--- src/rtl/frame_tx_pkg.sv ---
// Shared types and helpers for the serial frame transmitter.
// State encoding for the slot FSM and the parity helper used at frame accept.
package frame_tx_pkg;

    typedef enum logic [1:0] {
        S_IDLE = 2'd0,
        S_SEND = 2'd1,
        S_PAR  = 2'd2,
        S_GAP  = 2'd3
    } ftx_state_t;

    // Callers zero-extend the payload; the extra zeros do not change the XOR.
    function automatic logic parity_of(input logic [63:0] v, input logic odd);
        return (^v) ^ odd;
    endfunction

endpackage

--- src/rtl/frame_slot_counter.sv ---
// Slot position counter: loads 1 on accept, counts while busy, saturates at PERIOD.
// Decodes the payload-end, parity-slot and slot-end positions; no backpressure of its own.
module frame_slot_counter #(
    parameter int FRAME_W = 12,
    parameter int PERIOD  = 101
) (
    input  logic clk,
    input  logic rst_n,
    input  logic clr_i,
    input  logic load_i,
    input  logic en_i,
    output logic last_bit_o,
    output logic last_par_o,
    output logic slot_end_o
);
    localparam int CNT_W = $clog2(PERIOD + 1);

    logic [CNT_W-1:0] cnt_q, cnt_d;

    assign last_bit_o = (cnt_q == CNT_W'(FRAME_W));
    assign last_par_o = (cnt_q == CNT_W'(FRAME_W + 1));
    assign slot_end_o = (cnt_q == CNT_W'(PERIOD));

    always_comb begin
        cnt_d = cnt_q;
        if (clr_i) begin
            cnt_d = '0;
        end else if (load_i) begin
            cnt_d = CNT_W'(1);
        end else if (en_i && !slot_end_o) begin
            cnt_d = cnt_q + 1'b1;
        end
    end

    always_ff @(posedge clk or negedge rst_n) begin
        if (!rst_n) begin
            cnt_q <= '0;
        end else begin
            cnt_q <= cnt_d;
        end
    end

endmodule

--- src/rtl/frame_serializer.sv ---
// Serialises one FRAME_W-bit frame per PERIOD-cycle slot; first bit the cycle after accept.
// frame_ready is high in IDLE or the last slot cycle (zero-gap back-to-back), low during abort.
module frame_serializer
    import frame_tx_pkg::*;
#(
    parameter int FRAME_W    = 12,
    parameter int PERIOD     = 101,
    parameter bit MSB_FIRST  = 1'b0,
    parameter bit PARITY_EN  = 1'b0,
    parameter bit PARITY_ODD = 1'b0,
    parameter bit IDLE_LEVEL = 1'b0
) (
    input  logic               clk,
    input  logic               rst_n,
    input  logic               frame_valid,
    input  logic [FRAME_W-1:0] frame,
    output logic               frame_ready,
    input  logic               abort,
    output logic               data_out,
    output logic               bit_active,
    output logic               busy,
    output logic               done_sending_frame
);
    ftx_state_t         state_q, state_d;
    logic [FRAME_W-1:0] sr_q, sr_d;
    logic               par_q, par_d;
    logic               data_q, data_d;
    logic               act_q, act_d;
    logic [FRAME_W-1:0] frame_in;
    logic               accept;
    logic               cnt_clr, cnt_load;
    logic               last_bit, last_par, slot_end;

    frame_slot_counter #(
        .FRAME_W (FRAME_W),
        .PERIOD  (PERIOD)
    ) u_slot_cnt (
        .clk        (clk),
        .rst_n      (rst_n),
        .clr_i      (cnt_clr),
        .load_i     (cnt_load),
        .en_i       (busy),
        .last_bit_o (last_bit),
        .last_par_o (last_par),
        .slot_end_o (slot_end)
    );

    // Reversing at load lets the shifter always emit bit 0 first.
    always_comb begin
        frame_in = frame;
        if (MSB_FIRST) begin
            for (int i = 0; i < FRAME_W; i++) begin
                frame_in[i] = frame[FRAME_W-1-i];
            end
        end
    end

    assign busy               = (state_q != S_IDLE);
    assign frame_ready        = !abort && ((state_q == S_IDLE) || ((state_q == S_GAP) && slot_end));
    assign accept             = frame_valid && frame_ready;
    assign done_sending_frame = (state_q == S_GAP) && slot_end && !abort;
    assign data_out           = data_q;
    assign bit_active         = act_q;

    always_comb begin
        state_d  = state_q;
        sr_d     = sr_q;
        par_d    = par_q;
        data_d   = data_q;
        act_d    = act_q;
        cnt_clr  = 1'b0;
        cnt_load = 1'b0;
        if (abort) begin
            state_d = S_IDLE;
            data_d  = IDLE_LEVEL;
            act_d   = 1'b0;
            cnt_clr = 1'b1;
        end else if (accept) begin
            state_d  = S_SEND;
            sr_d     = frame_in >> 1;
            par_d    = parity_of(64'(frame_in), PARITY_ODD);
            data_d   = frame_in[0];
            act_d    = 1'b1;
            cnt_load = 1'b1;
        end else begin
            unique case (state_q)
                S_SEND: begin
                    if (!last_bit) begin
                        data_d = sr_q[0];
                        sr_d   = sr_q >> 1;
                    end else if (PARITY_EN) begin
                        state_d = S_PAR;
                        data_d  = par_q;
                    end else begin
                        state_d = S_GAP;
                        data_d  = IDLE_LEVEL;
                        act_d   = 1'b0;
                    end
                end
                S_PAR: begin
                    if (last_par) begin
                        state_d = S_GAP;
                        data_d  = IDLE_LEVEL;
                        act_d   = 1'b0;
                    end
                end
                S_GAP: begin
                    if (slot_end) begin
                        state_d = S_IDLE;
                        cnt_clr = 1'b1;
                    end
                end
                default: ;
            endcase
        end
    end

    always_ff @(posedge clk or negedge rst_n) begin
        if (!rst_n) begin
            state_q <= S_IDLE;
            sr_q    <= '0;
            par_q   <= 1'b0;
            data_q  <= IDLE_LEVEL;
            act_q   <= 1'b0;
        end else begin
            state_q <= state_d;
            sr_q    <= sr_d;
            par_q   <= par_d;
            data_q  <= data_d;
            act_q   <= act_d;
        end
    end

endmodule

--- config.mk ---
export PLATFORM = asap7
export DESIGN_NAME = frame_serializer
export DESIGN_NICKNAME = d
export VERILOG_FILES = /design/src/rtl/frame_tx_pkg.sv /design/src/rtl/frame_slot_counter.sv /design/src/rtl/frame_serializer.sv
export SDC_FILE = /design/constraint.sdc
export NUM_CORES = 1
export LEC_CHECK = 0
export BUFFER_PORTS_ARGS = -buffer_cell BUFx3_ASAP7_75t_R
export CAP_MARGIN = 30
export CORE_ASPECT_RATIO = 0.8
export CORE_MARGIN = 2
export CORE_UTILIZATION = 53
export CORNER = BC
export DETAILED_ROUTE_END_ITERATION = 12
export PLACE_DENSITY = 0.76
export RECOVER_POWER = 50
export SKIP_LAST_GASP = 1
export SLEW_MARGIN = 10
export SYNTH_ARGS = -nofsm -noshare
export SYNTH_HDL_FRONTEND = slang
export SYNTH_SLANG_ARGS = --single-unit
--- constraint.sdc ---
# times in ps, capacitances in fF
create_clock -name clk -period 500 [get_ports clk]
set_input_delay 50 -clock clk [delete_from_list [all_inputs] [get_ports clk]]
set_output_delay 50 -clock clk [all_outputs]
set_load 0.5 [all_outputs]
==> impl_results.md, run 1 <==
- Status: completed
- Clock slew at reported path FFs: 26 ps
- Share of cells above drive strength 1: 0.383
- Tmin final: 266 ps
- Worst EP required: 450 ps
- CTS tree: built
- Worst Clk Skew: 4.67 ps
- Row count: 19
- Die Ht: 9.55 um
- Footprint of the multi-input gates: 10.6 sq um
- CTS Sinks: 22
- Fin area: 23.6 sq um
- CTS root buffer: BUFx2
- Wirelength per Cell: 1.74 um
- Post-synth top area share: 0.408
- Cell count after synthesis: 146
- Reg area: 8.34 sq um
- Final setup fails: 0
- Final Max Slew Viols: 0
- Setup TNS: 0 ps
- Largest net degree at the start of global routing: 23
- Max transition margin: 0.732
- Seq/Total Area, Yosys: 0.408
- WL final: 385 um
- Leak: 11.8 nW
- CP endpoint kind: output pin
- Nets: 200
- Fillers: 205
- Crit path kind: register to output pin
- Area growth, synth to finish: 15.4%
- Initial core utilization: 0.581
- FF+latch count, synth: 22
- First-pass GRT wire length: 628 um
- TritonCTS Buffers: 3
- Synthesized area per cell: 0.140 sq um
- DR DRC count: 0
- Crit path launch type: register
- Full die area: 104 sq um
- Routed via count: 1,488
- Unrepaired setup endpoints after global routing: no
- Peak Freq: 3750 MHz
- Worst Tran Pin Value: 85.7 ps
- Drt initial violations: 34
- Ant. Diodes: 0
- I/O Pins: 21
- CTS H-Tree Depth: 1
- Max Root-Sink Buffers: 2
- Post-DP Area: 23.3 sq um
- Drt first pass iters: 2
- Final Wtd Congestion: 0.517
- Final Cycle Share: 0.533
- Max_cap viols: 0
- YS warnings: 1
- Worst vdd ir: 2.03 mV
- Final hold violations: 0
- HPWL Detailed: 297 um
- Worst Hold Class: input pin to async pin
- Number of global-route vias before repair: 1,291
- Worst-path maximum fanout: 8
- Synth area leaders: DFFASRHQNx1, OA21x2, OR3x1, AOI21x1, NAND2x1
- Post-CTS Hold Buffers: 0
- GRT Total Usage: 0.0463
- Post-CTS setup buffers: 0
- Core ar.: 35.2 sq um
- Via/cell ratio: 6.73
- Unique masters post-synth: 30
- PD cells: 5960 nW/um^2
- Synthesized area: 20.4 sq um
- Die X-Extent: 10.9 um
- Area leader, netlist: DFFASRHQNx1
- Gr ovfl total: 0
- WP data arrival: 216 ps
- Buffers on Ports: 20
- Routed Antenna Nets: 0
- Worst-Skew Late Latency: 37 ps
- Post_cts resized: 0
power breakdown:
part / leakage (nW) / total (mW) / internal [mW] / switching [mW]
clock network: 0.179 / 0.0305 / 0.00933 / 0.0211
registers: 2.50 / 0.0673 / 0.0602 / 0.00701
logic: 9.08 / 0.0429 / 0.0239 / 0.0190
total: 11.8 / 0.141 / 0.0934 / 0.0471
worst max-delay path, cell delays in order (launching register included):
cell and delay, ps:
DFFASRHQNx1 65, OR4x2 47, OR2x2 22, OR4x1 26, INVx1 7, BUFx3 12
cell type report:
type | count | area share
multi-input cells | 103 | 0.450
flip-flops and latches | 22 | 0.354
repair buffers | 20 | 0.0724
well taps | 38 | 0.0470
tie cells | 22 | 0.0408
inverters | 12 | 0.0241
clock buffers | 3 | 0.00928
clock inverters | 1 | 0.00309
synthesized netlist by cell type:
cell type    count
NOR2x1           4
OR4x2            2
AND2x2           3
INVx1           11
INVx4            1
NAND2x1          9
AO32x1           1
OA22x2           2
BUFx2            2
AO21x1           1
OR3x1           17
BUFx4f           1
OR5x1            1
BUFx6f           3
BUFx3            2
OA31x2           1
AND3x1           8
AND2x4           2
DFFASRHQNx1     22
OR2x2            5
TIEHIx1          1
AND4x1           1
OR4x1            2
OA221x2          1
AO21x2           1
XOR2x2           1
OA211x2          2
OA21x2          25
OAI21x1          3
AOI21x1         11
cells by family (layout without fill, tap and decap cells):
| kind of cell | after synthesis | count (layout) | share of synthesized area |
|---|---|---|---|
| compound gates | 48 | 48 | 0.268 |
| buf+inv | 20 | 36 | 0.0707 |
| xor+xnor | 1 | 1 | 0.00785 |
| simple gates | 54 | 54 | 0.243 |
| flops | 22 | 22 | 0.408 |
| other cells | 1 | 22 | 0.00214 |
state kept, by name, indices dropped and copies added, names as in the netlist:
name,count
data_out,1
state_q,2
u_slot_cnt.cnt_q,7
bit_active,1
sr_q,11
worst paths after layout:
path / from / endpoint / slack, ps / cells past startpoint
setup / recovery: u_slot_cnt.cnt_q[0]$_DFFE_PN0P_ / done_sending_frame / 234 / 5
hold / removal: rst_n / state_q[1]$_DFFE_PN0P_ / 19 / 1
setup reg to reg: u_slot_cnt.cnt_q[1]$_DFFE_PN0P_ / sr_q[10]$_DFFE_PN0P_ / 249 / 5
hold reg to reg: sr_q[10]$_DFFE_PN0P_ / sr_q[10]$_DFFE_PN0P_ / 52 / 2
max in group asynchronous: rst_n / sr_q[4]$_DFFE_PN0P_ / 464 / 1
min in group clk: frame[11] / sr_q[10]$_DFFE_PN0P_ / 20 / 3
layout by cell type (no fill, tap or decap), drive strengths merged, types with 5 or more instances in the layout:
| cell type | instances |
|---|---|
| OA21 | 25 |
| BUF | 23 |
| DFFASRHQN | 22 |
| TIEHI | 22 |
| OR3 | 17 |
| INV | 13 |
| AOI21 | 11 |
| NAND2 | 9 |
| AND3 | 8 |
| OR2 | 5 |
| AND2 | 5 |
through the flow:
step / hold slack (ps) / setup WS, ps / utilization / total power [mW] / instances
global route: 17.3 / 227 / 0.670 / 0.146 / 221
detailed placement: 50.8 / 254 / 0.663 / 0.112 / 217
CTS: 13.0 / 234 / 0.671 / 0.142 / 221
floorplan: 33.1 / 300 / - / 0.104 / 167
global placement: 50.4 / 258 / 0.663 / 0.112 / 217
finish: 18.8 / 234 / 0.670 / 0.141 / 221
layer usage:
metal | wire length [um] | up-vias | GRT usage
M1 | - | 563 | -
M7 | 0 | - | 0
M3 | 171 | 100 | 0.0838
M5 | 19 | 0 | 0.0183
M4 | 42 | 16 | 0.0197
M2 | 151 | 809 | 0.105
M6 | 0 | 0 | 0
Note: power is estimated with default switching activity, not from simulation.
==> inputs of run 2 (changes only) <==
- ABC_AREA: default -> 1
- PLACE_DENSITY: 0.76 -> 0.75
- clock period: 500 -> 250 ps (I/O delays scaled with it)
==> run 2 against run 1 <==
Compared with the run above:
- flip-flop and latch count did not move
- register-to-register slack worse by 220 ps
- worst hold slack lost 11 ps
- wire length increased by 3.1%
- clock skew down 1.1 ps
- global-route usage decreased by 0.093 points
- via count up 5.6%
- critical endpoint is now frame_ready
- largest cell class unchanged
- highest routed layer unchanged
==> impl_results.md, run 2 <==
- Status: completed
- Max Root-Sink Buffers: 2 (unchanged)
- Drt first pass iters: 3 (+1)
- Post-synth top area share: 0.366 (-0.0421)
- Row count: 21 (+2)
- Final Power: 743 uW (+430%)
- Ant. Diodes: 0 (unchanged)
- Synth area leaders: DFFASRHQNx1, NAND2x1, NOR2x1, NAND3x1, AOI21x1
- FF-to-FF End: sr_q[7]$_DFFE_PN0P_
- Area growth, synth to finish: 21.8%
- I/O Pins: 21 (unchanged)
- Routed M2 length: 153 um (+1.3%)
- Final worst slack: 14.7 ps (-219 ps)
- WP depth: 6 (+1)
- Post_cts resized: 0 (unchanged)
- Full die area: 112 sq um (+6.9%)
- WP data arrival: 210 ps (-6 ps)
- Setup TNS: 0 ps (unchanged)
- Max transition margin: 0.756 (+0.0241)
- Most common library cells after synthesis: INVx1, NAND2x1, NOR2x1
- Top delay family on crit path: flip-flops
- CP cell instances: INVx1 > NAND2x1 > NOR2x1 > AOI21x1 > NOR2x2 > BUFx3
- Reg area: 8.34 sq um (unchanged)
- PD cells: 26,800 nW/um^2 (+350%)
- HPWL Detailed: 314 um (+5.7%)
- Seq/Total Area, Yosys: 0.366 (-0.0421)
- CP endpoint kind: output pin
- Final Max Slew Viols: 0 (unchanged)
- Synthesized area: 22.8 sq um (+11%)
- Biggest register: sr_q
- Worst-path maximum fanout: 7 (-1)
- Die Ht: 9.86 um (+3.2%)
- Final Cycle Share: 0.941
- CP endpoint: frame_ready
- M3 routed WL: 194 um (+13%)
- CTS tree: built
- Clock slew at reported path FFs: 30 ps (+3 ps)
- Routed Antenna Nets: 0 (unchanged)
- CP max stage delay: 61 ps (-4 ps)
- Crit. Startpoint: u_slot_cnt.cnt_q[0]$_DFFE_PN0P_
- Final core occ: 0.676 (+0.00614)
- Share of cells above drive strength 1: 0.293 (-0.0899)
- Max FFs per register: 11 (unchanged)
- Fraction of registers with async set/reset: 1.00 (unchanged)
- CTS Sinks: 22 (unchanged)
- Worst EP required: 225 ps (-225 ps)
- Buffers on Ports: 20 (unchanged)
- Main synth FF type: DFFASRHQNx1
- Final std cells w/o fill: 271 (+23%)
- CTS H-Tree Depth: 1 (unchanged)
- Nets: 246 (+23%)
- FF+latch count, synth: 22 (unchanged)
- Area leader, netlist: DFFASRHQNx1
- Commonest cells after routing, fill and taps aside: INVx1, NOR2x1, NAND2x1
- Worst Tran Pin Value: 78.0 ps (-7.70 ps)
- Gr ovfl total: 0 (unchanged)
- YS warnings: 1 (unchanged)
- GRT Total Usage: 0.0454 (-0.000928)
- Max_cap viols: 0 (unchanged)
- Top Registers: sr_q x11, u_slot_cnt.cnt_q x7, state_q x2
- Synthesized area per cell: 0.133 sq um (-4.8%)
- Via/cell ratio: 5.80 (-14%)
- Worst vdd ir: 6.67 mV (+230%)
- Critical Path Slowest Stage Cell: DFFASRHQNx1
- Unique masters post-synth: 25 (-17%)
- Fillers: 223 (+8.8%)
- Core ar.: 41.0 sq um (+17%)
- Final Wtd Congestion: 0.575 (+11%)
- Final setup fails: 0 (unchanged)
- CTS root buffer: BUFx2
- Placed Instances: 251 (+16%)
- Routed via count: 1,571 (+5.6%)
- Peak Freq: 4250 MHz
- WL final: 397 um (+3.1%)
- First-pass GRT wire length: 674 um (+7.3%)
- Final hold violations: 0 (unchanged)
- Reg2Reg Setup Slack: 25 ps (-224 ps)
- Crit path launch type: register
- Cell count after synthesis: 171 (+17%)
- Pre-CTS setup slack: 33.2 ps (-221 ps)
- Worst Reg2Reg Path Length in Cells: 7 (+2)
- DR DRC count: 0 (unchanged)
- Number of global-route vias before repair: 1,534 (+19%)
- Footprint of the multi-input gates: 12.7 sq um (+20%)
- Worst r2r src: state_q[0]$_DFFE_PN0P_
- Wirelength per Cell: 1.46 um (-16%)
- Leak: 13.7 nW (+17%)
- Drt initial violations: 55 (+62%)
- TritonCTS Buffers: 3 (unchanged)
- Worst Hold Class: input pin to register
- Crit path kind: register to output pin
- Initial core utilization: 0.555 (-0.0255)
- Worst Clk Skew: 3.55 ps (-1.12 ps)
- Tmin final: 235 ps
- M4 wire len: 36 um (-14%)
- Largest net degree at the start of global routing: 19 (-17%)
- Worst Path Buf+Inv: 2 (unchanged)
- Unrepaired setup endpoints after global routing: no
- Die X-Extent: 11.3 um (+3.5%)
- Worst-Skew Late Latency: 36 ps (about the same)
- Worst hold start: frame[11]
run 2: cell types whose count changed after synthesis, moves of 3 or more:
cell / change
INVx2: +3
NAND2x1: +14
INVx1: +12
OR3x1: -17
OAI21x1: +8
OA21x2: -18
AO21x1: +5
NOR2x1: +19
NAND3x1: +11
run 2: timing repair:
| action | CTS | global route |
|---|---|---|
| setup buffers | 0 | 0 |
| hold endpoints to repair | 34 | 1 |
| hold buffers | 15 | 1 |
run 2: cell type report:
cell class,count,area share
timing repair buffer,37,0.109
sequential,22,0.301
multi-input combinational,118,0.459
clock inverter,1,0.00263
tap,42,0.0441
clock buffer,3,0.00788
tie,22,0.0347
inverter,26,0.0426
run 2: how the worst min path moves through the flow:
stage / endpoint / cells after the start / slack [ps]
after CTS: data_out$_DFFE_PN0P_ / 3 / 0.04
after global placement: state_q[1]$_DFFE_PN0P_ / 1 / 30
after floorplan: bit_active$_DFFE_PN0P_ / 0 / 8
after detailed placement: state_q[1]$_DFFE_PN0P_ / 1 / 31
final: sr_q[10]$_DFFE_PN0P_ / 4 / 7
after global routing: sr_q[10]$_DFFE_PN0P_ / 4 / 6
run 2: kinds of logic after synthesis:
kind of cell,Yosys count,share of synthesized area
buffers and inverters,30,0.0730
AO/OA/AOI/OAI,37,0.181
flip-flops,22,0.366
AND/OR/NAND/NOR,79,0.364
XOR/XNOR,2,0.0141
other,1,0.00192
run 2: per-stage QoR:
stage | hold slack (ps) | area [sq um]
CTS | 0.0426 | 27.7
global placement | 30.4 | 26.3
global route | 5.79 | 27.7
finish | 7.41 | 27.7
detailed placement | 30.5 | 26.3
floorplan | 8.10 | 23.7
run 2: worst register-to-register path: cells and delay by family (launching register included):
kind,cells,stage delay [ps]
buf+inv,1,33
simple gates,5,110
flops,1,61
compound gates,1,10
run 2: report_power, final:
part | switching (mW) | internal, mW
Clock | 0.0430 | 0.0187
Sequential | 0.0465 | 0.188
Combinational | 0.260 | 0.186
Total | 0.350 | 0.393
run 2: metal layers:
metal	share of wire	global-route usage	vias up
M1	-	-	634
M2	0.39	0.0993	843
M3	0.49	0.0906	79
M4	0.091	0.0194	15
M5	0.033	0.0118	0
M6	0	0	0
M7	0	0	-
==> inputs of run 3 (changes only) <==
- PLACE_DENSITY: 0.75 -> 0.78
- clock period: 250 -> 210 ps (I/O delays scaled with it)
==> run 3 against run 2 <==
Compared with the run above:
- clock-buffer cell count stayed put
- non-clock buffer count is 9 higher
- sequential power is 15% higher
- clock skew is 0.20 ps lower
- utilization is 2.0 points higher
- sequential share of layout area is 0.86 points lower
- die area stayed put
- worst hold slack worse by 3.1 ps
- setup slack worse by 9.4 ps
- wire length is 7.3% higher
- highest routed layer unchanged
==> impl_results.md, run 3 (synthesis results as in run 2) <==
- Worst Tran Pin Value: 76.2 ps (-1.80 ps)
- Worst vdd ir: 8.94 mV (+34%)
- GRT Total Usage: 0.0481 (+0.00268)
- Final setup fails: 0 (unchanged)
- Seq pwr share: 0.292 (-0.024)
- M3 routed WL: 224 um (+15%)
- Max FFs per register: 11 (unchanged)
- Unrepaired setup endpoints after global routing: yes
- Worst-path maximum fanout: 4 (-3)
- Combinational share of power: 0.636 (+0.035)
- Wirelength per Cell: 1.53 um (+4.2%)
- CP endpoint kind: output pin
- I/O Pins: 21 (unchanged)
- Largest net degree at the start of global routing: 23 (+4)
- WL final: 426 um (+7.3%)
- CTS root buffer: BUFx2
- Internal: 500 uW (+27%)
- Buffers on Ports: 20 (unchanged)
- Worst Hold Class: input pin to register
- Final Wtd Congestion: 0.576 (+0.16%)
- Ant. Diodes: 0 (unchanged)
- Final core occ: 0.696 (+0.0199)
- Pre-CTS setup slack: 8.89 ps (-24.3 ps)
- Fillers: 232 (+4.0%)
- Commonest non-fill, non-tap cell in the layout: BUFx3
- Die Ht: 9.86 um (unchanged)
- Final std cells w/o fill: 279 (+3.0%)
- Routed Antenna Nets: 0 (unchanged)
- NetSw: 424 uW (+21%)
- First-pass GRT wire length: 711 um (+5.5%)
- Setup TNS: 0 ps (unchanged)
- Row count: 21 (unchanged)
- Worst EP required: 189 ps (-36 ps)
- Worst Clk Skew: 3.35 ps (-0.202 ps)
- Max_cap viols: 0 (unchanged)
- Worst-Skew Late Latency: 35 ps (about the same)
- Nets: 255 (+3.7%)
- HPWL Detailed: 332 um (+5.6%)
- Initial core utilization: 0.555 (unchanged)
- Peak Freq: 4890 MHz
- Full die area: 112 sq um (unchanged)
- Final hold violations: 0 (unchanged)
- Die X-Extent: 11.3 um (unchanged)
- Leak: 15.0 nW (+9.1%)
- Worst hold slack: 4.35 ps (-3.06 ps)
- Max transition margin: 0.762 (+0.00561)
- Final Cycle Share: 0.975
- Gr ovfl total: 0 (unchanged)
- Area growth, synth to finish: 25.4%
- PD cells: 32,300 nW/um^2 (+21%)
- Via/cell ratio: 5.89 (+1.5%)
- WP data arrival: 184 ps (-27 ps)
- Top Registers: sr_q x11, u_slot_cnt.cnt_q x7, state_q x2
- Biggest register: sr_q
- CTS tree: built
- Clock slew at reported path FFs: 27 ps (-3 ps)
- Final Max Slew Viols: 0 (unchanged)
- Core ar.: 41.0 sq um (unchanged)
- Commonest cells after routing, fill and taps aside: BUFx3, INVx1, NOR2x1, NAND2x1
- Net Sw Frac: 0.459 (-0.0121)
- Fin area: 28.6 sq um (+2.9%)
- Routed via count: 1,642 (+4.5%)
- Crit path launch type: register
- CTS H-Tree Depth: 1 (unchanged)
- Clk network pwr share: 0.071 (-0.012)
- Max Root-Sink Buffers: 2 (unchanged)
- Final worst slack: 5.34 ps (-9.39 ps)
- M4 wire len: 26 um (-28%)
- CTS Sinks: 22 (unchanged)
- Final Power: 924 uW (+24%)
- Crit path kind: register to output pin
- Tmin final: 205 ps
- TritonCTS Buffers: 3 (unchanged)
- Drt initial violations: 4 (-93%)
- Placed Instances: 256 (+2.0%)
- DR DRC count: 0 (unchanged)
- Number of global-route vias before repair: 1,594 (+3.9%)
- Drt first pass iters: 4 (+1)
- Routed M2 length: 159 um (+3.9%)
- Status: completed
- Share of cells above drive strength 1: 0.316 (+0.0239)
- Post-DP Area: 26.8 sq um (+1.9%)
-- run 3: changes by cell type in the layout (fill, tap and decap cells not counted), sizes merged --
cell | previous run | this run
INV | 27 | 26
BUF | 40 | 49
-- run 3: cell type report --
type / instances / area [sq um] / area share
Multi-Input combinational cell: 118 / 12.7 / 0.446
Timing Repair Buffer: 46 / 3.91 / 0.137
Sequential cell: 22 / 8.34 / 0.292
Clock buffer: 3 / 0.219 / 0.00766
Tap cell: 42 / 1.22 / 0.0429
Inverter: 26 / 1.18 / 0.0413
Tie cell: 22 / 0.962 / 0.0337
-- run 3: final timing paths --
kind	startpoint	endpoint	slack, ps	cells after the start
max in group asynchronous	rst_n	u_slot_cnt.cnt_q[6]$_DFFE_PN0P_	176	3
max reg2reg	u_slot_cnt.cnt_q[0]$_DFFE_PN0P_	sr_q[7]$_DFFE_PN0P_	10	8
min in group asynchronous	rst_n	state_q[1]$_DFFE_PN0P_	12	3
min	abort	state_q[0]$_DFFE_PN0P_	4	3
max	state_q[0]$_DFFE_PN0P_	frame_ready	5	6
min reg2reg	sr_q[10]$_DFFE_PN0P_	sr_q[10]$_DFFE_PN0P_	40	1
-- run 3: what timing repair did --
action / in CTS / in global routing
resized for setup: 0 / 0
pin swaps: 1 / 1
setup endpoints to repair: 1 / 7
hold endpoints to repair: 35 / 0
hold buffers: 15 / 0
setup buffers: 1 / 4
-- run 3: metal layers --
metal / global-route usage / part of all wire / vias up
M3: 0.0996 / 0.53 / 73
M1: - / - / 650
M2: 0.101 / 0.37 / 900
M4: 0.0165 / 0.061 / 19
M6: 0 / 0 / 0
M5: 0.0158 / 0.035 / 0
M7: 0 / 0 / -
-- run 3: worst max-delay path, stage by stage (launching register included) --
cell	delay (ps)
DFFASRHQNx1	54
AND2x4	24
NOR2x2	11
NOR2x1	17
INVx1	15
NOR2x2	11
BUFx3	14
-- run 3: power by group through the flow --
stage | combinational, mW | sequential (mW) | clock [mW]
2_1_floorplan | 0.467 | 0.276 | 0
3_3_place_gp | 0.547 | 0.274 | 0
3_5_place_dp | 0.557 | 0.276 | 0
4_1_cts | 0.573 | 0.272 | 0.0679
5_1_grt | 0.614 | 0.274 | 0.0715
6_report | 0.588 | 0.270 | 0.0660
